File: src/rtl/sdram_read.sv
// Purpose: SDRAM read master; arbitrated ACT/READ(BL4)/PRE sessions that stream low data bytes into a read FIFO.
// Latency: READ on the bus in cycle c gives FIFO strobes in cycles c+CAS_LAT+1 .. c+CAS_LAT+4.
// Backpressure: none from the FIFO; yields the bus at a burst boundary on ref_req and waits for rd_en.
module sdram_read #(
    parameter int CAS_LAT   = 3,
    parameter int NUM_BURST = 128
) (
    input  logic        sclk,
    input  logic        reset,
    input  logic        rd_trig,
    output logic        rd_req,
    input  logic        rd_en,
    input  logic        ref_req,
    output logic        flag_rd_end,
    output logic [3:0]  rd_cmd,
    output logic [11:0] rd_addr,
    output logic [1:0]  bank_addr,
    input  logic [15:0] rd_data,
    output logic        rfifo_wr_en,
    output logic [7:0]  rfifo_wr_data
);

    localparam logic [3:0] CMD_NOP  = 4'b0111;
    localparam logic [3:0] CMD_ACT  = 4'b0011;
    localparam logic [3:0] CMD_READ = 4'b0101;
    localparam logic [3:0] CMD_PRE  = 4'b0010;
    localparam int         PIPE_W   = CAS_LAT + 3;

    typedef enum logic [2:0] {S_IDLE, S_REQ, S_ACT, S_RD, S_PRE} state_t;

    state_t              state;
    logic [1:0]          cnt;
    logic [8:0]          burst_left;
    logic [11:0]         row_ptr;
    logic [6:0]          col_ptr;
    logic                last_col;
    logic                ref_lat;
    logic                rd_exit;
    logic                issue_rd;
    logic [PIPE_W-1:0]   rd_pipe;
    logic                sample;
    logic                unused_hi;

    assign bank_addr = 2'b00;
    assign rd_req    = (state == S_REQ);
    assign sample    = |rd_pipe[CAS_LAT+2:CAS_LAT-1];
    assign unused_hi = ^rd_data[15:8];

    // Decide whether the burst boundary ends the row session and whether a READ goes out this edge
    always_comb begin
        rd_exit  = (burst_left == 9'd0) || ref_req || last_col;
        issue_rd = 1'b0;
        if (cnt == 2'd3) begin
            if (state == S_ACT)
                issue_rd = 1'b1;
            else if (state == S_RD && !rd_exit)
                issue_rd = 1'b1;
        end
    end

    // Address pointers and burst budget; pointers survive sessions so reads resume where they left off
    always_ff @(posedge sclk or negedge reset) begin
        if (!reset) begin
            burst_left <= '0;
            row_ptr    <= '0;
            col_ptr    <= '0;
            last_col   <= 1'b0;
        end else if (state == S_IDLE && rd_trig) begin
            burst_left <= 9'(NUM_BURST);
        end else if (issue_rd) begin
            burst_left <= burst_left - 9'd1;
            col_ptr    <= col_ptr + 7'd1;
            last_col   <= (col_ptr == 7'd127);
            if (col_ptr == 7'd127)
                row_ptr <= row_ptr + 12'd1;
        end
    end

    // Session FSM with registered command/address so both change together on the clock edge
    always_ff @(posedge sclk or negedge reset) begin
        if (!reset) begin
            state       <= S_IDLE;
            cnt         <= '0;
            ref_lat     <= 1'b0;
            flag_rd_end <= 1'b0;
            rd_cmd      <= CMD_NOP;
            rd_addr     <= '0;
        end else begin
            flag_rd_end <= 1'b0;
            rd_cmd      <= CMD_NOP;
            rd_addr     <= '0;
            case (state)
                S_IDLE: begin
                    if (rd_trig)
                        state <= S_REQ;
                end
                S_REQ: begin
                    if (rd_en) begin
                        state   <= S_ACT;
                        cnt     <= '0;
                        rd_cmd  <= CMD_ACT;
                        rd_addr <= row_ptr;
                    end
                end
                S_ACT: begin
                    if (cnt == 2'd3) begin
                        state   <= S_RD;
                        cnt     <= '0;
                        rd_cmd  <= CMD_READ;
                        rd_addr <= {3'b000, col_ptr, 2'b00};
                    end else begin
                        cnt <= cnt + 2'd1;
                    end
                end
                S_RD: begin
                    if (cnt == 2'd3) begin
                        cnt <= '0;
                        if (rd_exit) begin
                            state   <= S_PRE;
                            ref_lat <= ref_req;
                            rd_cmd  <= CMD_PRE;
                            rd_addr <= 12'h400;
                        end else begin
                            rd_cmd  <= CMD_READ;
                            rd_addr <= {3'b000, col_ptr, 2'b00};
                        end
                    end else begin
                        cnt <= cnt + 2'd1;
                    end
                end
                S_PRE: begin
                    if (cnt == 2'd3) begin
                        cnt <= '0;
                        if (burst_left == 9'd0) begin
                            state       <= S_IDLE;
                            flag_rd_end <= 1'b1;
                        end else if (ref_lat) begin
                            state       <= S_REQ;
                            flag_rd_end <= 1'b1;
                        end else begin
                            state   <= S_ACT;
                            rd_cmd  <= CMD_ACT;
                            rd_addr <= row_ptr;
                        end
                    end else begin
                        cnt <= cnt + 2'd1;
                    end
                end
                default: state <= S_IDLE;
            endcase
        end
    end

    // Capture pipeline: tracks READs on the bus and samples DQ across the CAS-delayed 4-beat window
    always_ff @(posedge sclk or negedge reset) begin
        if (!reset) begin
            rd_pipe       <= '0;
            rfifo_wr_en   <= 1'b0;
            rfifo_wr_data <= '0;
        end else begin
            rd_pipe     <= {rd_pipe[PIPE_W-2:0], (rd_cmd == CMD_READ)};
            rfifo_wr_en <= sample;
            if (sample)
                rfifo_wr_data <= rd_data[7:0];
        end
    end

endmodule

File: config.mk
export PLATFORM = ihp-sg13g2
export DESIGN_NAME = sdram_read
export DESIGN_NICKNAME = d
export VERILOG_FILES = /design/src/rtl/sdram_read.sv
export SDC_FILE = /design/constraint.sdc
export NUM_CORES = 1
export LEC_CHECK = 0
export BUFFER_PORTS_ARGS = -buffer_cell sg13g2_buf_2
export CELL_PAD_IN_SITES_DETAIL_PLACEMENT = 1
export CELL_PAD_IN_SITES_GLOBAL_PLACEMENT = 2
export CORE_MARGIN = 22
export CORE_UTILIZATION = 39
export DETAILED_ROUTE_END_ITERATION = 16
export PLACE_DENSITY = 0.83
export SLEW_MARGIN = 20
export SYNTH_ARGS = -nofsm -noshare
export SYNTH_HDL_FRONTEND = slang
export SYNTH_SLANG_ARGS = --single-unit
File: constraint.sdc
create_clock -name sclk -period 1.4 [get_ports sclk]
set_input_delay 0.21 -clock sclk [delete_from_list [all_inputs] [get_ports sclk]]
set_output_delay 0.21 -clock sclk [all_outputs]
set_load 0.02 [all_outputs]
==> flow_summary.json, run 1 <==
{
  "busiest_layer": "Metal2",
  "area_delta_synth_final_pct": 19.9,
  "use_metal2_pct": 15.1,
  "p_sw_share_pct": 24.4,
  "rsz0062_at_grt": "false",
  "postSynthCellCount": 269,
  "worst_slew_pin_slew_ns": 0.308,
  "diodes": 0,
  "grt_util_all_layers_pct": 5.39,
  "p_per_area_nw_per_um2": 986,
  "critPathTopFamily": "buffers and inverters",
  "status": "finished, violations left",
  "nWellTaps": 0,
  "failed_checks": "max-fanout violations",
  "p_comb_share_pct": 23.5,
  "ctsHoldBuffers": 0,
  "ios": 50,
  "vias_per_cell": 5.84,
  "worstPathMaxFanout": 6,
  "path_clk_slew_ns": 0.03,
  "setup_violations": 0,
  "synth.area.top_cells": "dfrbpq_1 61%, o21ai_1 4.5%, nand2_1 3.9%",
  "row_count": 30,
  "power_frac_seq_pct": 53.5,
  "path_common_cell": "buf_2",
  "grtUsagemetal4_pct": 0,
  "wl_per_cell_um": 25.7,
  "core_um2": 13100,
  "fin_tns_setup_ns": 0,
  "drive_gt1_share_pct": 21.5,
  "grt_antenna_before_repair": 0,
  "hold_path_class": "in -> reg",
  "path_class": "reg -> out",
  "final_nets": 376,
  "post-route-period-util_pct": 90.2,
  "cts_setup_buffers": 0,
  "setup_ws_ns": 0.138,
  "p_int_mw": 4.71,
  "cts_tree": "done",
  "drtAntennaViolNets": 0,
  "hold_viol": 0,
  "fp.dieH_um": 160,
  "gp_congestion": 0.488,
  "start_util_pct": 40.1,
  "cts_sinks": 66,
  "synth_area_um2": 5260,
  "cp-start-kind": "register",
  "timing.final.max_slew_violations": 0,
  "cts-htree-levels": 4,
  "wirelength_um": 9450,
  "crit_buf_inv": 3,
  "synth-seq-cells": 66,
  "p_leak_nw": 426,
  "dp_hpwl_um": 7270,
  "ctsLongestPathBuffers": 2,
  "grt_pass1_wl_um": 15400,
  "synthDistinctLibCells": 34,
  "grt-ovfl-total": 0,
  "insertion_delay_ns": 0.33,
  "clock_skew_ns": 0.00450,
  "port_buffers": 38,
  "period_minus_slack_ns": 1.26,
  "avgSynthCellArea_um2": 19.6,
  "vdd_drop_max_mv": 9.31,
  "drv_fanout": 1,
  "power_switching_mw": 1.52,
  "yosysSeqAreaShare_pct": 61.5,
  "fmax_mhz": 792,
  "synth.top_cell.area_share_pct": 61.5,
  "grt_use_metal3_pct": 7.42,
  "grt_pass1_vias": 2362,
  "p_clk_share_pct": 23.0,
  "die_w_um": 160,
  "drt_pre_antenna_iters": 4,
  "num_vias": 2142,
  "dp_slack_ns": 0.0314,
  "arrival_ns": 1.05,
  "timing.slew.headroom_pct": 87.7,
  "synth_flop_cell": "dfrbpq_1",
  "slowest_stage": "dfrbpq_1",
  "cts_buffers": 17,
  "die_area_um2": 25600,
  "first_iter_violations": 99,
  "grt_start_max_net_pins": 17,
  "cap_violations": 0,
  "cts_root_buf": "buf_4",
  "yosysTopAreaCell": "dfrbpq_1",
  "end_kind": "output port",
  "cpPeakStageDelay_ns": 0.24,
  "worstPathRequired_ns": 1.19,
  "yosysWarnings": 1,
  "cp_cell_sequence": "buf_2 > buf_2 > nand2_2 > nor2_1 > buf_2",
  "drc_errors": 0
}
[per-stage QoR]
| stage | area [µm²] | total power, mW | std cells | utilization, % | hold slack [ns] |
|---|---|---|---|---|---|
| after floorplan | 5280 | 4.30 | 271 | - | 0.184 |
| after global placement | 5820 | 4.77 | 336 | 44.4 | 0.187 |
| after detailed placement | 5820 | 4.81 | 336 | 44.4 | 0.192 |
| after CTS | 6290 | 6.26 | 367 | 48.0 | 0.0562 |
| after global routing | 6310 | 6.57 | 367 | 48.1 | 0.0386 |
| final | 6310 | 6.22 | 367 | 48.1 | 0.0722 |
[cell type report]
type / instances / area, µm²
clock buffer: 17 / 392
clock inverter: 14 / 76.2
fill: 877 / 6810
inverter: 17 / 94.3
multi-input combinational: 174 / 1840
sequential: 66 / 3230
tie: 3 / 21.8
timing repair buffer: 76 / 651
[synthesized netlist by cell type (2+ instances only)]
master / n
nand3_1: 9
a221oi_1: 2
buf_2: 4
nor3_1: 6
nand4_1: 7
buf_1: 6
nor4_1: 4
o21ai_1: 26
a22oi_1: 4
nor2b_1: 7
and2_1: 3
xnor2_1: 13
or2_1: 3
or4_1: 3
dfrbpq_1: 66
inv_1: 17
xor2_1: 7
nor2_1: 15
and3_1: 2
nand2_1: 28
mux2_1: 11
a21oi_1: 9
nand2b_1: 6
[cells in the final DEF, fill, tap and decap left out, types with 3 or more instances in the layout]
cell type | netlist | final
dfrbpq_1 | 66 | 66
buf_2 | 4 | 51
inv_1 | 17 | 30
nand2_1 | 28 | 27
o21ai_1 | 26 | 26
buf_1 | 6 | 24
buf_8 | 1 | 16
nor2_1 | 15 | 15
xnor2_1 | 13 | 13
mux2_1 | 11 | 11
nand3_1 | 9 | 9
a21oi_1 | 9 | 9
nor2b_1 | 7 | 7
nand4_1 | 7 | 7
xor2_1 | 7 | 7
nor3_1 | 6 | 6
nand2b_1 | 6 | 6
a22oi_1 | 4 | 4
or4_1 | 3 | 3
and2_1 | 3 | 3
nor4_1 | 4 | 3
or2_1 | 3 | 3
tielo | 1 | 3
[final timing paths]
path / start / endpoint / slack [ns] / cells after the start
worst max-delay path: state[0] / rd_req / 0.14 / 5
worst min-delay path: rd_data[0] / rfifo_wr_data[0] / 0.07 / 2
worst max register to register: burst_left[4] / rd_addr[6] / 0.14 / 6
worst min register to register: rd_pipe[0] / rd_pipe[1] / 0.20 / 0
max in group asynchronous: reset / rfifo_wr_data[6] / 0.86 / 3
min in group asynchronous: reset / last_col / 0.11 / 1
[power groups by stage]
| stage | combinational [mW] | sequential [mW] | clock, mW |
|---|---|---|---|
| after floorplan | 0.902 | 3.40 | 0 |
| after global placement | 1.42 | 3.34 | 0 |
| after detailed placement | 1.45 | 3.36 | 0 |
| after CTS | 1.47 | 3.34 | 1.46 |
| after global routing | 1.63 | 3.37 | 1.57 |
| final | 1.46 | 3.33 | 1.43 |
[cell families (layout without fill, tap and decap cells)]
family | Yosys count | after routing | share of synthesized area [%]
AO/OA/AOI/OAI | 41 | 41 | 7.41
other | 1 | 3 | 0.138
flip-flops | 66 | 66 | 61.5
multiplexers | 12 | 12 | 4.17
buffers and inverters | 28 | 124 | 3.72
XOR/XNOR | 20 | 20 | 5.52
AND/OR/NAND/NOR | 101 | 101 | 17.6
[what timing repair did]
action / 4_1_cts / 5_1_grt
endpoints found under the hold margin: 0 / 0
endpoints found under the setup margin: 0 / 17
gates resized for setup: 0 / 5
[registers in the layout, summed over array words and instances, names as in the netlist, 3 cells and up]
signal,cells
rd_cmd,3
row_ptr,12
rfifo_wr_data,8
col_ptr,7
rd_pipe,6
burst_left,9
rd_addr,12
state,3
[metal layers]
layer / vias to the layer above / routed length, µm
Metal4: 0 / 67
Metal1: 1153 / -
Metal5: - / 0
Metal3: 16 / 3550
Metal2: 973 / 5830
(Power assumes the default switching activity.)
==> run 2, diff against run 1 <==
CORE_UTILIZATION = 42   (was 39)
PLACE_DENSITY = 0.88   (was 0.83)
clock period = 1.6 ns   (was 1.4 ns; I/O delays follow)
==> flow_summary.json, run 2 (same netlist as run 1, synthesis figures left out) <==
{
  "slowest_stage": "dfrbpq_1",
  "p_per_area_nw_per_um2": 872,
  "p_leak_nw": 382,
  "die_w_um": 156,
  "status": "finished, violations left",
  "fill_cells": 801,
  "worst_slew_pin_slew_ns": 0.383,
  "regToRegSetupSlack_ns": 0.16,
  "first_iter_violations": 61,
  "wirelength_um": 9480,
  "reg_top3": "rd_addr (12), row_ptr (12), burst_left (9)",
  "vias_per_cell": 6.10,
  "r2r_cells": 8,
  "post-route-period-util_pct": 89.7,
  "timing.slew.headroom_pct": 84.7,
  "worstPathRequired_ns": 1.82,
  "grt_antenna_before_repair": 0,
  "gp_congestion": 0.516,
  "multi_input_area_um2": 1830,
  "cp-start-kind": "register",
  "place_area_um2": 5700,
  "final_common_cell": "dfrbpq_1",
  "rsz0062_at_grt": "false",
  "row_count": 29,
  "grt_util_all_layers_pct": 5.61,
  "nWellTaps": 0,
  "drt_pre_antenna_iters": 4,
  "die_area_um2": 24300,
  "arrival_ns": 1.66,
  "drc_errors": 0,
  "final_cell_mix": "66 x dfrbpq_1, 38 x buf_2, 31 x inv_1",
  "ctsHoldBuffers": 0,
  "p_comb_share_pct": 22.1,
  "cpPeakStageDelay_ns": 0.22,
  "crit_path_end": "rd_addr[9]",
  "fmax_mhz": 697,
  "crit_buf_inv": 3,
  "p_int_mw": 4.06,
  "final_nets": 363,
  "ctsLongestPathBuffers": 2,
  "period_minus_slack_ns": 1.44,
  "fp.dieH_um": 156,
  "dp.cells": 323,
  "fin_tns_setup_ns": 0,
  "dp_hpwl_um": 7180,
  "core_um2": 12300,
  "drive_gt1_share_pct": 17.2,
  "port_buffers": 38,
  "cts_resized": 0,
  "crit_start": "burst_left[0]",
  "p_clk_share_pct": 23.3,
  "hold_viol": 0,
  "cts_tree": "done",
  "grt-ovfl-total": 0,
  "area_delta_synth_final_pct": 17.2,
  "power_frac_seq_pct": 54.5,
  "power.total_mw": 5.38,
  "grt_pass1_wl_um": 14900,
  "num_vias": 2161,
  "cts_buffers": 17,
  "end_kind": "register",
  "start_util_pct": 42.9,
  "cts_sinks": 66,
  "setup_violations": 0,
  "path_clk_slew_ns": 0.03,
  "hold_path.startpoint": "rd_data[0]",
  "failed_checks": "max-fanout violations",
  "vdd_drop_max_mv": 13.9,
  "worstPathMaxFanout": 8,
  "grt_pass1_vias": 2340,
  "path_class": "reg -> reg",
  "cts_setup_buffers": 0,
  "grt_start_max_net_pins": 17,
  "stdcell_area_um2": 6170,
  "power_switching_mw": 1.31,
  "cp_cell_sequence": "or3_1 > nor4_1 > buf_1 > nor2_1 > a21oi_1 > buf_1 > buf_1 > nor2b_1",
  "r2r-end": "rd_addr[9]",
  "critPathTopFamily": "simple AND/OR/NAND/NOR gates",
  "path_common_cell": "buf_1",
  "cap_violations": 0,
  "regArea_um2": 3230,
  "clock_skew_ns": 0.00417,
  "cts-htree-levels": 4,
  "hold_slack_ns": 0.107,
  "drtAntennaViolNets": 0,
  "cts_root_buf": "buf_4",
  "cp.depth": 8,
  "wl_per_cell_um": 26.8,
  "timing.final.max_slew_violations": 0,
  "fin_cells": 354,
  "p_sw_share_pct": 24.4,
  "insertion_delay_ns": 0.33,
  "ios": 50,
  "hold_path_class": "in -> reg",
  "drv_fanout": 1,
  "diodes": 0,
  "rr_startpoint": "burst_left[0]"
}
run 2: cell count changes in the layout (fill, tap and decap cells not counted), sizes merged:
cell / change
buf: -13
run 2: final cells by class:
| type | instances | area share [%] |
|---|---|---|
| Sequential cell | 66 | 52.4 |
| Multi-Input combinational cell | 174 | 29.6 |
| Timing Repair Buffer | 63 | 8.53 |
| Clock buffer | 17 | 6.35 |
| Inverter | 17 | 1.50 |
| Clock inverter | 14 | 1.24 |
| Tie cell | 3 | 0.353 |
run 2: how the worst min path moves through the flow:
stage,end,slack (ns),cells past startpoint
2_1_floorplan,rd_pipe[1],0.18,0
3_3_place_gp,rd_pipe[2],0.19,0
3_5_place_dp,rd_pipe[2],0.19,0
4_1_cts,rfifo_wr_data[2],0.09,2
5_1_grt,rfifo_wr_data[1],0.08,2
6_report,rfifo_wr_data[0],0.11,2
run 2: per-stage QoR:
step | worst slack, ns | utilization (%)
final | 0.165 | 50.3
after global routing | 0.0164 | 50.3
after CTS | 0.166 | 50.3
after detailed placement | 0.134 | 46.5
after global placement | 0.157 | 46.5
after floorplan | 0.319 | -
run 2: per-layer routing:
metal   vias up  global-route usage [%]  wire length, µm
Metal3       21                    8.98             4340
Metal1     1125                       -                -
Metal5        -                       0                0
Metal4        0                       0               98
Metal2     1015                    14.1             5040
run 2: power groups by stage:
stage / combinational [mW] / clock, mW / sequential, mW
3_5_place_dp: 1.19 / 0 / 2.96
5_1_grt: 1.32 / 1.35 / 2.97
6_report: 1.19 / 1.26 / 2.93
2_1_floorplan: 0.789 / 0 / 2.98
3_3_place_gp: 1.17 / 0 / 2.94
4_1_cts: 1.20 / 1.28 / 2.94
run 2: worst register-to-register path, stage by stage, from the launching register on:
cell      delay, ns
dfrbpq_1       0.22
or3_1          0.22
nor4_1         0.16
buf_1          0.14
nor2_1         0.06
a21oi_1        0.16
buf_1          0.21
buf_1          0.12
nor2b_1        0.03
==> run 3, diff against run 2 <==
CTS_BUF_LIST = sg13g2_buf_16   (was default)
==> flow_summary.json, run 3 (same netlist as run 1, synthesis figures left out) <==
{
  "drtAntennaViolNets": 0,
  "dp_hpwl_um": 7180,
  "diodes": 0,
  "wl_metal4_um": 59,
  "p_per_area_nw_per_um2": 962,
  "dp.cells": 323,
  "drt_pre_antenna_iters": 4,
  "final_nets": 363,
  "cap_violations": 0,
  "nWellTaps": 0,
  "drc_errors": 0,
  "port_buffers": 38,
  "wl_metal3_um": 4320,
  "p_leak_nw": 370,
  "cts_root_buf": "buf_16",
  "wirelength_um": 9580,
  "grt-ovfl-total": 0,
  "grt_pass1_wl_um": 15100,
  "cts_sinks": 66,
  "worstPathMaxFanout": 8,
  "clock_skew_ns": 0.00900,
  "arrival_ns": 1.53,
  "first_iter_violations": 62,
  "area_delta_synth_final_pct": 24.4,
  "insertion_delay_ns": 0.21,
  "cts_resized": 0,
  "gp_congestion": 0.516,
  "final_common_cell": "dfrbpq_1",
  "failed_checks": "max-fanout violations",
  "wl_per_cell_um": 27.1,
  "period_minus_slack_ns": 1.43,
  "timing.slew.headroom_pct": 84.6,
  "final_cell_mix": "66 x dfrbpq_1, 38 x buf_2, 31 x inv_1",
  "die_w_um": 156,
  "vias_per_cell": 6.04,
  "cts_buffers": 17,
  "hold_path_class": "reg -> reg",
  "wl_metal2_um": 5200,
  "cts-htree-levels": 4,
  "row_count": 29,
  "worstPathRequired_ns": 1.70,
  "grt_pass1_vias": 2352,
  "worst_slew_pin_slew_ns": 0.386,
  "path_clk_slew_ns": 0.02,
  "die_area_um2": 24300,
  "timing.final.max_slew_violations": 0,
  "drive_gt1_share_pct": 17.2,
  "cts_tree": "done",
  "fp.dieH_um": 156,
  "end_kind": "register",
  "vdd_drop_max_mv": 10.4,
  "num_vias": 2138,
  "fin_tns_setup_ns": 0,
  "grt_util_all_layers_pct": 5.70,
  "grt_antenna_before_repair": 0,
  "cp-start-kind": "register",
  "hold_viol": 0,
  "drv_fanout": 1,
  "grt_start_max_net_pins": 17,
  "cts_setup_buffers": 0,
  "fin_cells": 354,
  "ctsHoldBuffers": 0,
  "ctsLongestPathBuffers": 2,
  "setup_violations": 0,
  "post-route-period-util_pct": 89.3,
  "ios": 50,
  "reg_top3": "rd_addr (12), row_ptr (12), burst_left (9)",
  "start_util_pct": 42.9,
  "core_um2": 12300,
  "fmax_mhz": 700,
  "final_util_pct": 53.4,
  "rsz0062_at_grt": "false",
  "path_class": "reg -> reg",
  "status": "finished, violations left"
}
run 3: cell count changes in the layout (fill, tap and decap cells not counted):
cell | before | now
buf_16 | 0 | 17
buf_4 | 1 | 0
buf_8 | 16 | 0
run 3: path summary, 6_finish.rpt:
path,startpoint,end,slack [ns],depth (start not counted)
min in group asynchronous,reset,burst_left[7],0.27,1
worst min-delay path,rd_pipe[1],rd_pipe[2],0.19,0
worst max register to register,burst_left[0],rd_addr[9],0.17,8
worst min register to register,rd_pipe[1],rd_pipe[2],0.19,0
worst max-delay path,burst_left[0],rd_addr[9],0.17,8
max in group asynchronous,reset,row_ptr[5],0.81,3
run 3: metal layers:
metal   global-route usage [%]  vias up  part of all wire (%)
Metal1                       -     1124                     -
Metal2                    14.5      998                    54
Metal3                    8.97       16                    45
Metal4                       0        0                  0.62
Metal5                       0        -                     0
run 3: critical path, cell delays in order (launching register included):
cell and delay, ns:
dfrbpq_1 0.22, or3_1 0.22, nor4_1 0.15, buf_1 0.14, nor2_1 0.07, a21oi_1 0.16, buf_1 0.22, buf_1 0.12
nor2b_1 0.03
run 3: metrics by stage:
stage / instance area [µm²] / setup WS (ns) / total power, mW / hold slack, ns
floorplan: 5280 / 0.319 / 3.77 / 0.184
global placement: 5700 / 0.157 / 4.11 / 0.186
detailed placement: 5700 / 0.134 / 4.15 / 0.188
CTS: 6550 / 0.172 / 6.34 / 0.193
global route: 6550 / 0.0190 / 6.56 / 0.197
finish: 6550 / 0.171 / 6.30 / 0.193
run 3: area by class of cell:
| type | count | area, µm² |
|---|---|---|
| fill | 771 | 5710 |
| sequential | 66 | 3230 |
| multi-input combinational | 174 | 1830 |
| clock buffer | 17 | 771 |
| timing repair buffer | 63 | 526 |
| inverter | 17 | 92.5 |
| clock inverter | 14 | 76.2 |
| tie | 3 | 21.8 |
run 3: where the power goes:
group          switching (mW)  total (mW)  internal [mW]
sequential              0.180        2.94           2.76
combinational           0.665        1.20          0.532
clock                   0.603        2.16           1.56
